==> src/rtl/uart_rx_parity_check.sv <==
// rtl/uart_rx_parity_check.sv - UART receiver with even-parity and stop-bit checking
//
// Deserialises frames from the asynchronous rx line: start(0), D0..D7 LSB
// first, optional even-parity bit, stop(1). Each completed frame is presented
// with a one-cycle data_valid pulse together with its error flags.
//
// Build option: UART_RX_PARITY_EN
//   defined   -> 8E1 frames, parity bit checked (PARITY state present)
//   undefined -> 8N1 frames, no parity bit, parity_err tied low
//
// Ports:
//   clk        system clock
//   rst        asynchronous, active-high reset
//   rx         serial line, idle high, asynchronous to clk
//   data_out   last received byte, held until the next frame completes
//   data_valid one-cycle pulse; data_out/parity_err/frame_err valid here
//   parity_err received parity bit disagrees with even parity over data
//   frame_err  stop bit sampled low
//   busy       receiver is not idle

module uart_rx_parity_check #(
  parameter int CLKS_PER_BIT = 868,
  parameter int CNT_W        = 10
) (
  input  logic       clk,
  input  logic       rst,
  input  logic       rx,
  output logic [7:0] data_out,
  output logic       data_valid,
  output logic       parity_err,
  output logic       frame_err,
  output logic       busy
);

  typedef enum logic [2:0] {
    IDLE,
    START,
    DATA,
`ifdef UART_RX_PARITY_EN
    PARITY,
`endif
    STOP,
    WAIT_HIGH
  } state_t;

  // Last count of the half-bit (start-bit centring) and full-bit intervals.
  localparam logic [CNT_W-1:0] HALF_LAST = CNT_W'(CLKS_PER_BIT / 2 - 1);
  localparam logic [CNT_W-1:0] FULL_LAST = CNT_W'(CLKS_PER_BIT - 1);

  state_t           state;
  state_t           state_next;
  logic             rx_m;
  logic             rx_s;
  logic [CNT_W-1:0] cnt;
  logic [2:0]       bit_idx;
  logic [7:0]       shift_reg;
  logic             data_tick;
  logic             frame_done;
  logic             cnt_clr;
`ifdef UART_RX_PARITY_EN
  logic             parity_tick;
  logic             p_bad;
`endif

  // Two-flop synchroniser; resets to the idle (high) line level so that
  // reset release never looks like a start bit.
  always_ff @(posedge clk or posedge rst) begin
    if (rst) begin
      rx_m <= 1'b1;
      rx_s <= 1'b1;
    end else begin
      rx_m <= rx;
      rx_s <= rx_m;
    end
  end

  always_ff @(posedge clk or posedge rst) begin
    if (rst) state <= IDLE;
    else     state <= state_next;
  end

  always_comb begin
    state_next = state;
    data_tick  = 1'b0;
    frame_done = 1'b0;
`ifdef UART_RX_PARITY_EN
    parity_tick = 1'b0;
`endif
    unique case (state)
      IDLE: begin
        if (!rx_s) state_next = START;
      end
      START: begin
        // A line that is high again at mid start bit was only a glitch.
        if (cnt == HALF_LAST) state_next = rx_s ? IDLE : DATA;
      end
      DATA: begin
        if (cnt == FULL_LAST) begin
          data_tick = 1'b1;
`ifdef UART_RX_PARITY_EN
          if (bit_idx == 3'd7) state_next = PARITY;
`else
          if (bit_idx == 3'd7) state_next = STOP;
`endif
        end
      end
`ifdef UART_RX_PARITY_EN
      PARITY: begin
        if (cnt == FULL_LAST) begin
          parity_tick = 1'b1;
          state_next  = STOP;
        end
      end
`endif
      STOP: begin
        // Re-arm at mid stop bit so a start bit right after it is not lost.
        if (cnt == FULL_LAST) begin
          frame_done = 1'b1;
          state_next = rx_s ? IDLE : WAIT_HIGH;
        end
      end
      WAIT_HIGH: begin
        if (rx_s) state_next = IDLE;
      end
      default: state_next = IDLE;
    endcase
    // The bit counter restarts at every sample point and every state change,
    // so it never has to wrap.
    cnt_clr = data_tick || (state_next != state);
  end

  always_ff @(posedge clk or posedge rst) begin
    if (rst) begin
      cnt        <= '0;
      bit_idx    <= 3'd0;
      shift_reg  <= 8'h00;
      data_out   <= 8'h00;
      data_valid <= 1'b0;
      frame_err  <= 1'b0;
    end else begin
      data_valid <= frame_done;

      if (cnt_clr)
        cnt <= '0;
      else if (state != IDLE && state != WAIT_HIGH)
        cnt <= cnt + 1'b1;

      if (state == START)
        bit_idx <= 3'd0;
      else if (data_tick)
        bit_idx <= bit_idx + 3'd1;

      // LSB arrives first, so shift right with the new bit entering at the top.
      if (data_tick)
        shift_reg <= {rx_s, shift_reg[7:1]};

      if (frame_done) begin
        data_out  <= shift_reg;
        frame_err <= ~rx_s;
      end
    end
  end

`ifdef UART_RX_PARITY_EN
  always_ff @(posedge clk or posedge rst) begin
    if (rst) begin
      p_bad      <= 1'b0;
      parity_err <= 1'b0;
    end else begin
      if (parity_tick)
        p_bad <= (^shift_reg) ^ rx_s;
      if (frame_done)
        parity_err <= p_bad;
    end
  end
`else
  assign parity_err = 1'b0;
`endif

  assign busy = (state != IDLE);

endmodule
==> config.mk <==
export PLATFORM = ihp-sg13g2
export DESIGN_NAME = uart_rx_parity_check
export DESIGN_NICKNAME = d
export VERILOG_FILES = /design/src/rtl/uart_rx_parity_check.sv
export SDC_FILE = /design/constraint.sdc
export NUM_CORES = 1
export LEC_CHECK = 0
export ABC_AREA = 1
export BUFFER_PORTS_ARGS = -buffer_cell sg13g2_buf_2
export CORE_MARGIN = 20
export CORE_UTILIZATION = 60
export DETAILED_ROUTE_END_ITERATION = 8
export PLACE_DENSITY = 0.83
export REMOVE_ABC_BUFFERS = 1
export SLEW_MARGIN = 20
export SYNTH_ARGS = -nofsm -noshare
export SYNTH_HDL_FRONTEND = slang
export SYNTH_SLANG_ARGS = --single-unit
==> constraint.sdc <==
create_clock -name clk -period 3.95 [get_ports clk]
set_clock_uncertainty 0.2 [all_clocks]
set_input_delay 0 -clock clk [delete_from_list [all_inputs] [get_ports clk]]
set_output_delay 0 -clock clk [all_outputs]
set_load 0.01 [all_outputs]
== Yosys cells after proc, flatten, opt, wreduce, memory -nomap -nowiden ==
Index checks and enable logic that the tools add are counted.

* Flip-flop bits (word level): 36
* Input port bits: 3
* Output and inout port bits: 12
* Word-level logic and storage cells: 43

* Add/subtract/negate cells: 2
* Equality and inequality tests: 9
* Mux-type cells: 16
* Bitwise gates (word level): 1
* Reductions and logical operators: 6

{| class="wikitable"
|+ Operators with widths
! kind !! count
|-
| 2-to-1 mux 3 bit || 9
|-
| 2-to-1 mux 10 bit || 2
|-
| one-hot mux 3 bit (5 select lines) || 1
|-
| adder 10 x 1 -> 10 bit, second input constant || 1
|-
| equality test 10 bit, second input constant || 1
|-
| equality test 10 x 9 -> 1 bit, second input constant || 1
|-
| equality test 3 x 2 -> 1 bit, second input constant || 2
|-
| equality test 3 bit, second input constant || 2
|-
| nonzero test 2 bit || 2
|-
| adder 3 x 1 -> 3 bit, second input constant || 1
|-
| equality test 3 x 1 -> 1 bit, second input constant || 1
|-
| zero test 3 bit || 1
|-
| 2-to-1 mux 1 bit || 3
|-
| inequality test 3 bit || 1
|-
| inequality test 3 bit, second input constant || 1
|-
| nonzero test 3 bit || 1
|-
| 2-to-1 mux 2 bit || 1
|-
| logical AND 1 bit || 1
|-
| logical OR 1 bit || 1
|-
| inverter 1 bit || 1
|}

== Longest topological paths before layout ==
Gate-level depths: netlist (run 1).

* Word-level depth: 7
* Gate-level depth with buffers: 12
* Mapped depth without buffers: 12

== Worst setup path before layout (run 1) ==
OpenSTA, ideal clock, no wires.

* Path type: register to register
* From: reg state[0]
* To: reg cnt[9]
* Library setup time: 0.125 ns
* Arrival time: 0.954 ns
* Required time: 3.625 ns
* Setup slack: 2.672 ns
* Stages on the path, launching flop included: 8
* Buffers on the path: 0
* Clock period less this slack: 1.278 ns
* Cell sequence: dfrbpq_1 nor2_2 nor4_2 nand2_1 nor2_1 nand2_1 xnor2_1 nor2b_1

* Longest elaborated chain between the ends: 6

{| class="wikitable"
|+ Ends and longest elaborated chain
! item !! line !! RTL
|-
| start, declared || 50 || <nowiki>state_t state;</nowiki>
|-
| start signal, assigned || 79 || <nowiki>else state <= state_next;</nowiki>
|-
| 2-to-1 mux 3 bit || 103 || <nowiki>if (bit_idx == 3'd7) state_next = STOP;</nowiki>
|-
| 2-to-1 mux 3 bit || 98 || <nowiki>if (cnt == FULL_LAST) begin</nowiki>
|-
| one-hot mux 3 bit (5 select lines) || 89 || <nowiki>unique case (state)</nowiki>
|-
| inequality test 3 bit || 129 || <nowiki>cnt_clr = data_tick || (state_next != state);</nowiki>
|-
| logical OR 1 bit || 129 ||
|-
| 2-to-1 mux 10 bit / nonzero test 2 bit (equally long branches) || -- ||
|-
| end signal, assigned || 146 || <nowiki>cnt <= cnt + 1'b1;</nowiki>
|-
| end, declared || 54 || <nowiki>logic [CNT_W-1:0] cnt;</nowiki>
|}

Parallel ways exist; a longest one is shown, timed or not.
A chain may end at the register's enable or synchronous reset.

== Worst setup path after layout (run 1) ==
* From: reg cnt[2]
* To: reg cnt[4]

* Longest elaborated chain between the ends: 6

{| class="wikitable"
|+ Ends and longest elaborated chain
! item !! line
|-
| equality test 10 bit / equality test 10 x 9 -> 1 bit (equally long branches) || 98, 117, 95
|-
| 2-to-1 mux 3 bit (on tied branches) || 117, 95, 98
|-
| one-hot mux 3 bit (5 select lines) || 89
|-
| inequality test 3 bit || 129
|-
| logical OR 1 bit || 129
|-
| 2-to-1 mux 10 bit / nonzero test 2 bit (equally long branches) || --
|}

Parallel ways exist; a longest one is shown, timed or not. The select of a mux whose other input is x is not followed.

==> impl_metrics.csv, run 1 <==
group,metric,value,unit
status,status,"finished, violations left",
status,violations,"negative hold slack",
detailed_routing,viasPerCell,5.77,
detailed_routing,vias,1304,
sta,drv_fanout,0,
floorplanning,dieWidth,112,um
placed_design,dp.final_hpwl,3.56,mm
global_routing,grt_max_degree,9,
yosys,syn-mean-instance-area,16.2,um2
finish,largest_reg_flops,10,
yosys,synth_xor_area_share,3.73,%
finish,drive_gt1_share,15.9,%
yosys,synth_comb_area_leader,"simple AND/OR/NAND/NOR gates",
setup_path,cpMostUsedCell,"nand2_2",
yosys,synth-warning-count,1,
sta,worst_pin_slew,0.253,ns
yosys,synth_ff_type,"dfrbpq_1",
power_and_ir_drop,irDropWorstVdd,1.34,mV
sta,max_freq,625,MHz
finish,layout_commonest_cell,"dfrbpq_1",
global_routing,grt_usage,5.52,%
yosys,ys_seq_elements,36,
setup_path,required,3.84,ns
yosys,yosys.cell_types.count,27,
placed_design,io_buffers,13,
power_and_ir_drop,p_per_area,226,mW/mm2
finish,syn2layout_area_growth,10.8,%
floorplanning,rows,18,
clocking,clk_pin_slew,0.04,ns
finish,fin_nets,227,
detailed_routing,dr.first_iter.drc_count,121,
sta,period_share,40.5,%
placed_design,gp_congestion,0.469,
clocking,cts_tree,"done",
power_and_ir_drop,total_leakage_power,104,nW
setup_path,start_kind,"flip-flop",
clocking,clock_latency,0.22,ns
floorplanning,pin_count,15,
clocking,htree_levels,3,
setup_path,worstSetupPathType,"flip-flop to flip-flop",
detailed_routing,drc,0,
clocking,post_cts_resized,0,
yosys,synth_compound_area_share,5.70,%
finish,num_antenna_cells,0,
clocking,cts_buffers,9,
sta,finalMaxSlewViolations,0,
sta,rsz0062_at_grt,"no",
setup_path,path_max_fanout,8,
floorplanning,nWellTaps,0,
sta,fin_crit,1.60,ns
global_routing,grt_overflow,0,
sta,maxSlewHeadroom,89.9,%
floorplanning,die-height,112,um
detailed_routing,dr.pass1.iters,4,
sta,final_hold_viol_count,1,
setup_path,crit_chain,"inv_8 > nand2_2 > nor3_2 > nand4_1 > nand3_1 > nand2_1 > nor2_1 > nand2_2 > buf_1 > nor2b_1",
sta,setup_violations,0,
placed_design,dp.cells,211,
setup_path,cp.arrival,1.49,ns
setup_path,critPathSlowestCell,"dfrbpq_1",
yosys,synthMuxAreaShare,0.582,%
global_routing,grt_pass1_vias,1281,
detailed_routing,post_drt_wl_per_cell,20.2,um
job,cap_violations,0,
floorplanning,core,0.00487,mm2
global_routing,antenna_found_initial,0,
detailed_routing,finalWirelength,4.56,mm
finish,fillers,239,
setup_path,slowest_delay,0.24,ns
detailed_routing,final_antenna_net_count,0,
floorplanning,die_area,0.0126,mm2
yosys,synth_area,0.00312,mm2
floorplanning,initial_utilization,64.1,%
yosys,synth-simple-area-share,26.5,%
finish,finalNonFillerCells,226,
finish,final_cell_mix,"dfrbpq_1, nand2_1, inv_1",
setup_path,crit_path_end_kind,"flip-flop",
sta,tns,0,ns
yosys,ys_seq_area_share,56.6,%
min_path,hp-class,"flip-flop to flip-flop",
sta,timing.hold.ws,-0.00103,ns
global_routing,grt_pass1_wl,7.45,mm
clocking,cts_root_buf,"buf_4",
yosys,syn_inst,193,
clocking,max-clock-path-buffers,2,
clocking,cts_num_sinks,36,
[through the flow]
stage	area [um2]	power, mW	utilization [%]	worst slack (ns)	hold slack [ns]
after global placement	3270	0.614	67.2	2.49	-0.0905
after detailed placement	3270	0.619	67.2	2.38	-0.0895
after floorplan	3080	0.600	-	2.49	-0.149
after global routing	3450	0.811	71.0	2.18	0.00743
final	3450	0.782	71.0	2.35	-0.00103
after CTS	3450	0.786	71.0	2.37	0.00292
[power by group]
part	internal [mW]	switching [mW]
Clock	0.0863	0.0794
Combinational	0.0351	0.0448
Sequential	0.520	0.0160
Total	0.642	0.140
[synthesized netlist by cell type (2+ instances only)]
cell type  instances  area (um2)
o21ai_1           16         145
dfrbpq_1          36        1760
buf_1              3        21.8
nor2_2             3        32.7
xor2_1             2        29.0
nand2_2            4        43.5
nor2_1            19         138
nand3_1           12         109
buf_2              2        18.1
nor2b_1           12         109
inv_1             22         120
nand2_1           35         254
inv_4              2        21.8
xnor2_1            6        87.1
nor3_1             6        54.4
nor3_2             2        32.7
[final cells by class]
class,instances,area (um2),area share (%)
inverters,26,167,4.83
clock inverters,4,21.8,0.631
tie cells,1,7.26,0.210
flip-flops and latches,36,1760,51.1
clock buffers,9,131,3.78
repair buffers,25,223,6.46
multi-input cells,125,1140,33.0
[final timing paths]
| path | start | to | slack (ns) | cells past startpoint |
|---|---|---|---|---|
| max | cnt[2]$_DFFE_PP0P_ | cnt[4]$_DFFE_PP0P_ | 2.35 | 10 |
| min | rx_m$_DFF_PP1_ | rx_s$_DFF_PP1_ | -0.001 | 0 |
| max reg2reg | cnt[2]$_DFFE_PP0P_ | cnt[4]$_DFFE_PP0P_ | 2.35 | 10 |
| min reg2reg | rx_m$_DFF_PP1_ | rx_s$_DFF_PP1_ | -0.001 | 0 |
| max in group asynchronous | rst | state[2]$_DFF_PP0_ | 2.58 | 6 |
| min in group asynchronous | rst | cnt[7]$_DFFE_PP0P_ | 0.24 | 3 |
[cell families (layout without fill, tap and decap cells)]
group | count (synthesis) | in the layout
other | 1 | 1
buffers and inverters | 31 | 64
AO/OA/AOI/OAI | 19 | 19
AND/OR/NAND/NOR | 97 | 97
multiplexers | 1 | 1
XOR/XNOR | 8 | 8
flip-flops | 36 | 36
[routing by layer]
metal | share of wire (%) | track usage, % | routed length [um]
Metal4 | 2.8 | 0.195 | 128
Metal5 | 0 | 0 | 0
Metal2 | 55 | 14.4 | 2520
Metal3 | 42 | 8.34 | 1910
[worst max-delay path: cells and delay by family, from the launching register on]
family,cells,cell delay [ns]
buffers and inverters,2,0.20
DFF,1,0.24
and+or+nand+nor,8,0.83
[what timing repair did]
action / CTS / global route
endpoints found under the hold margin: 4 / 0
setup buffers: 0 / 0
hold buffers: 2 / 0
Power figures use the tool's default switching activity.
==> run 2, diff against run 1 <==
- ABC_AREA: 1 -> 0
- CORE_UTILIZATION: 60 -> 52
- PLACE_DENSITY: 0.83 -> 0.76
- clock period: 3.95 -> 1.4 ns (I/O delays scaled with it)
==> run 2 against run 1 <==
The run ends with negative setup slack unresolved. Synthesized cell count decreased by 19%. Die area grew 8.5%. Wire length increased by 9.5%. Register-to-register slack lost 2.4 ns. Via count is 4.1% lower. First-iteration DRC count shrank 64%. Setup slack got worse by 2.4 ns. Combinational power grew to 2.8 times the previous value. Total power rose to 2.9 times the previous value. Final cell count fell by 9.3%. Flip-flop and latch count stayed put. Critical path type unchanged. Critical endpoint is now shift_reg[4]$_DFFE_PP0P_. Largest cell class unchanged. Highest routed layer unchanged.
==> impl_metrics.csv, run 2 <==
group,metric,value,unit
floorplanning,nWellTaps,0,
power_and_ir_drop,total_power,2.26,mW
sta,drv_fanout,0,
job,cap_violations,0,
detailed_routing,dr.first_iter.drc_count,44,
finish,num_antenna_cells,0,
setup_path,required,1.31,ns
placed_design,dp_slack,-0.0485,ns
detailed_routing,finalWirelength,4.99,mm
yosys,yosys.cell_types.count,31,
detailed_routing,drc,0,
clocking,cts_num_sinks,36,
floorplanning,initial_utilization,55.9,%
detailed_routing,dr.pass1.iters,4,
yosys,syn-mean-instance-area,19.5,um2
global_routing,grt_overflow,0,
setup_path,start_kind,"flip-flop",
sta,rsz0062_at_grt,"yes",
yosys,yosysTopAreaCell,"dfrbpq_1",
yosys,ys_seq_elements,36,
placed_design,gp_congestion,0.473,
detailed_routing,post_drt_wl_per_cell,24.3,um
floorplanning,core,0.00548,mm2
global_routing,grt_max_degree,9,
floorplanning,die-height,117,um
finish,final_cell_area,0.00357,mm2
clocking,clk_pin_slew,0.04,ns
yosys,synth_common_cells,"dfrbpq_1, nor2_1, mux2_1",
setup_path,cp-startpoint,"cnt[9]$_DFFE_PP0P_",
clocking,cts_tree,"done",
clocking,clock_latency,0.23,ns
placed_design,placed_area,0.00328,mm2
setup_path,path_max_fanout,8,
yosys,ys_seq_area_share,57.6,%
sta,tns,-0.414,ns
yosys,synth_area,0.00306,mm2
min_path,worstHoldStart,"rx",
detailed_routing,final_antenna_net_count,0,
min_path,hp-class,"input pin to flip-flop",
yosys,synth.area.top_cells,"dfrbpq_1, mux2_1, nor2_1",
floorplanning,pin_count,15,
yosys,syn_inst,157,
sta,worst_pin_slew,0.306,ns
clocking,cts_root_buf,"buf_4",
setup_path,crit_path_end_kind,"flip-flop",
global_routing,grt_pass1_wl,7.75,mm
yosys,synth_top_area_share,57.6,%
finish,post-route-util,65.1,%
yosys,synth_ff_type,"dfrbpq_1",
placed_design,dp.final_hpwl,3.42,mm
clocking,cts_buffers,9,
detailed_routing,vias,1251,
global_routing,grt_usage,5.11,%
clocking,max-clock-path-buffers,2,
yosys,synth_most_common_cell,"dfrbpq_1",
status,violations,"negative setup slack",
finish,largest_reg_flops,10,
setup_path,worstSetupPathType,"flip-flop to flip-flop",
setup_path,r2r-start,"cnt[9]$_DFFE_PP0P_",
global_routing,grt_pass1_vias,1267,
setup_path,cp.arrival,1.36,ns
global_routing,antenna_found_initial,0,
sta,finalMaxSlewViolations,0,
floorplanning,rows,19,
floorplanning,die_area,0.0136,mm2
placed_design,io_buffers,13,
finish,syn2layout_area_growth,16.5,%
finish,final_cell_mix,"dfrbpq_1, nor2_1, buf_2, buf_1, mux2_1",
floorplanning,dieWidth,117,um
finish,fin_nets,206,
power_and_ir_drop,p_per_area,634,mW/mm2
sta,max_freq,690,MHz
sta,fin_crit,1.45,ns
sta,period_share,104,%
sta,setup_violations,15,
power_and_ir_drop,total_leakage_power,139,nW
clocking,htree_levels,3,
detailed_routing,viasPerCell,6.10,
yosys,synth-warning-count,1,
finish,drive_gt1_share,19.5,%
status,status,"finished, violations left",
sta,timing.final.ws_setup,-0.0496,ns
power_and_ir_drop,irDropWorstVdd,5.35,mV
finish,layout_commonest_cell,"dfrbpq_1",
sta,maxSlewHeadroom,87.8,%
sta,final_hold_viol_count,0,
run 2: final timing paths:
path,slack (ns),endpoint,depth (start not counted)
worst min register to register,0.10,frame_err$_DFFE_PP0P_,2
max in group asynchronous,0.37,state[0]$_DFF_PP0_,5
worst max register to register,-0.05,shift_reg[4]$_DFFE_PP0P_,7
worst max-delay path,-0.05,shift_reg[4]$_DFFE_PP0P_,7
min in group asynchronous,0.26,data_out[7]$_DFFE_PP0P_,3
worst min-delay path,0.05,rx_m$_DFF_PP1_,3
run 2: logic make-up after synthesis:
| kind of cell | count (synthesis) | share of synthesized area (%) |
|---|---|---|
| flip-flops | 36 | 57.6 |
| multiplexers | 18 | 10.7 |
| buffers and inverters | 19 | 4.38 |
| XOR/XNOR | 10 | 4.74 |
| other | 1 | 0.237 |
| AO/OA/AOI/OAI | 17 | 5.50 |
| AND/OR/NAND/NOR | 56 | 16.9 |
run 2: critical path, cell delays in order, from the launching register on:
cell,delay [ns]
dfrbpq_1,0.19
nand3b_1,0.15
nor4_2,0.17
buf_2,0.14
nand2_2,0.06
nor3_2,0.13
buf_8,0.13
mux2_1,0.16
run 2: cell type report:
| cell class | instances | area [um2] |
|---|---|---|
| clock inverters | 4 | 21.8 |
| repair buffers | 43 | 397 |
| tie cells | 1 | 7.26 |
| fillers | 266 | 1910 |
| clock buffers | 9 | 131 |
| multi-input cells | 101 | 1190 |
| flip-flops and latches | 36 | 1760 |
| inverters | 11 | 59.9 |
run 2: stage by stage:
stage / hold WS (ns) / cells
6_report: 0.0497 / 205
5_1_grt: 0.0399 / 205
4_1_cts: 0.0470 / 202
3_5_place_dp: -0.0820 / 182
3_3_place_gp: -0.0920 / 182
2_1_floorplan: -0.149 / 149
run 2: repair_timing:
action / CTS / global route
hold buffers: 3 / 0
resized for setup: 1 / 6
pin swaps: 2 / 1
setup buffers: 4 / 5
setup endpoints to repair: 18 / 28
endpoints found under the hold margin: 6 / 0
run 2: per-layer routing:
| metal | global-route usage (%) | wire length, um | up-vias | share of wire, % |
|---|---|---|---|---|
| Metal5 | 0 | 0 | - | 0 |
| Metal4 | 0 | 216 | 0 | 4.3 |
| Metal3 | 7.81 | 2100 | 38 | 42 |
| Metal2 | 13.3 | 2670 | 557 | 54 |
| Metal1 | - | - | 656 | - |
run 2: report_power, final:
group	total [mW]	switching (mW)	internal (mW)
logic	0.225	0.131	0.0944
registers	1.55	0.0528	1.50
clock network	0.489	0.245	0.244
total	2.26	0.429	1.84
==> run 3, diff against run 2 <==
- BUFFER_PORTS_ARGS: -buffer_cell sg13g2_buf_2 -> not set
- CORE_UTILIZATION: 52 -> 55
- DONT_BUFFER_PORTS: not set -> 1
- PLACE_DENSITY: 0.76 -> 0.77
==> run 3 against run 2 <==
The flow still finishes with violations (negative setup slack). Hold slack improved by 0.070 ns. Largest cell class unchanged. Register-to-register slack better by 0.03 ns. Maximum frequency increased by 1.8%.
==> impl_metrics.csv, run 3 (synthesized netlist as in run 2, its figures left out) <==
group,metric,value,unit
detailed_routing,wl_metal2,2.60,mm
setup_path,reg2reg_to,"shift_reg[7]$_DFFE_PP0P_",
power_and_ir_drop,clkPwrFrac,21.1,%
clocking,htree_levels,3,
detailed_routing,post_drt_wl_per_cell,23.1,um
floorplanning,pin_count,15,
power_and_ir_drop,seq_power_share,68.4,%
floorplanning,rows,19,
finish,multi_input_area,0.00117,mm2
finish,syn2layout_area_growth,12.8,%
floorplanning,dieWidth,115,um
clocking,max-clock-path-buffers,2,
min_path,worstHoldPathCells,2,
setup_path,cp.arrival,1.33,ns
setup_path,start_kind,"flip-flop",
detailed_routing,vias,1230,
global_routing,antenna_found_initial,0,
power_and_ir_drop,total_power,2.25,mW
detailed_routing,wl_metal4,188,um
sta,setup_violations,3,
min_path,hp-class,"flip-flop to flip-flop",
sta,period_share,102,%
status,violations,"negative setup slack",
floorplanning,core,0.00534,mm2
setup_path,worst-r2r-cell-count,7,
clocking,cts_tree,"done",
placed_design,gp_congestion,0.475,
detailed_routing,metal3WireLength,1.74,mm
placed_design,dp.final_hpwl,3.45,mm
clocking,cts_buffers,9,
floorplanning,nWellTaps,0,
finish,drive_gt1_share,10.7,%
job,cap_violations,0,
clocking,clock_latency,0.22,ns
detailed_routing,dr.first_iter.drc_count,78,
finish,final_cell_mix,"dfrbpq_1, buf_1, nor2_1",
power_and_ir_drop,switchingPower,403,uW
detailed_routing,final_antenna_net_count,0,
finish,fin_nets,197,
finish,num_antenna_cells,0,
sta,max_freq,702,MHz
sta,finalMaxSlewViolations,0,
status,status,"finished, violations left",
sta,final_hold_viol_count,0,
floorplanning,die-height,115,um
setup_path,r2r-start,"cnt[7]$_DFFE_PP0P_",
setup_path,required,1.31,ns
sta,fin_crit,1.42,ns
power_and_ir_drop,irDropWorstVdd,5.95,mV
power_and_ir_drop,total_leakage_power,137,nW
power_and_ir_drop,p_int,1.84,mW
setup_path,crit_path_end_kind,"flip-flop",
sta,rsz0062_at_grt,"yes",
clocking,cts_root_buf,"buf_4",
placed_design,io_buffers,0,
placed_design,dp.cells,174,
power_and_ir_drop,p_per_area,650,mW/mm2
setup_path,worstSetupPathType,"flip-flop to flip-flop",
finish,fillers,260,
power_and_ir_drop,swShare,18.0,%
sta,drv_fanout,0,
min_path,whs_endpoint,"bit_idx[2]$_DFFE_PP0P_",
global_routing,grt_pass1_vias,1190,
setup_path,r2r_slack,-0.02,ns
detailed_routing,finalWirelength,4.53,mm
setup_path,path_max_fanout,4,
floorplanning,initial_utilization,57.4,%
global_routing,grt_max_degree,9,
finish,regArea,0.00176,mm2
global_routing,grt_pass1_wl,7.28,mm
sta,worst_pin_slew,0.230,ns
detailed_routing,drc,0,
global_routing,grt_overflow,0,
placed_design,placed_area,0.00318,mm2
detailed_routing,maxUsedRoutingLayer,"Metal4",
detailed_routing,dr.pass1.iters,4,
min_path,worstHoldStart,"bit_idx[2]$_DFFE_PP0P_",
floorplanning,die_area,0.0131,mm2
detailed_routing,viasPerCell,6.28,
power_and_ir_drop,p_comb_share,10.5,%
placed_design,dp_slack,0.00710,ns
clocking,cts_num_sinks,36,
finish,final_cell_area,0.00346,mm2
sta,maxSlewHeadroom,90.8,%
finish,largest_reg_flops,10,
finish,post-route-util,64.7,%
clocking,clk_pin_slew,0.04,ns
finish,layout_commonest_cell,"dfrbpq_1",
finish,finalNonFillerCells,196,
global_routing,grt_usage,5.28,%
sta,timing.final.ws_setup,-0.0242,ns
## run 3: cell count changes in the layout (fill, tap and decap cells not counted), sizes merged
cell and delta:
buf -10, dlygate4sd3 +1
## run 3: how the worst max path moves through the flow
stage / start / end / slack [ns] / cells past startpoint
5_1_grt: cnt[7]$_DFFE_PP0P_ / shift_reg[6]$_DFFE_PP0P_ / -0.09 / 7
6_report: cnt[7]$_DFFE_PP0P_ / shift_reg[7]$_DFFE_PP0P_ / -0.02 / 7
2_1_floorplan: cnt[7]$_DFFE_PP0P_ / data_out[0]$_DFFE_PP0P_ / -0.16 / 4
3_5_place_dp: cnt[7]$_DFFE_PP0P_ / bit_idx[2]$_DFFE_PP0P_ / 0.007 / 6
3_3_place_gp: cnt[7]$_DFFE_PP0P_ / data_out[4]$_DFFE_PP0P_ / 0.06 / 5
4_1_cts: cnt[7]$_DFFE_PP0P_ / bit_idx[2]$_DFFE_PP0P_ / 0.02 / 6
## run 3: layer usage
| metal | vias to the layer above | GRT usage, % |
|---|---|---|
| Metal4 | 0 | 0 |
| Metal1 | 637 | - |
| Metal2 | 548 | 14.9 |
| Metal3 | 45 | 7.19 |
| Metal5 | - | 0 |
## run 3: final cells by class
class	instances	share of cell area (%)
Clock inverter	4	0.630
Sequential cell	36	51.0
Clock buffer	9	3.78
Multi-Input combinational cell	101	33.7
Timing Repair Buffer	34	8.92
Tie cell	1	0.210
Inverter	11	1.73
## run 3: critical path: stages (launching register included)
cell and delay, ns:
dfrbpq_1 0.18, nand3b_1 0.13, nor4_2 0.20, buf_1 0.13
nand2_2 0.06, nor3_2 0.12, buf_2 0.14, mux2_1 0.16
## run 3: stage by stage
stage	hold WS, ns	TNS (ns)
after global routing	0.140	-1.21
after detailed placement	-0.146	0
after floorplan	-0.149	-1.81
final	0.120	-0.0651
after CTS	0.122	0
after global placement	-0.148	0
## run 3: timing repair
item,CTS,global route
setup endpoints to repair,2,19
setup buffers,0,5
hold buffers,4,0
endpoints found under the hold margin,6,0
resized for setup,0,6
pin swaps,1,2
## run 3: power by group through the flow
stage	combinational, mW	sequential (mW)	clock, mW
5_1_grt	0.266	1.54	0.532
2_1_floorplan	0.150	1.56	0
6_report	0.237	1.54	0.473
3_3_place_gp	0.223	1.55	0
4_1_cts	0.236	1.54	0.488
3_5_place_dp	0.228	1.55	0
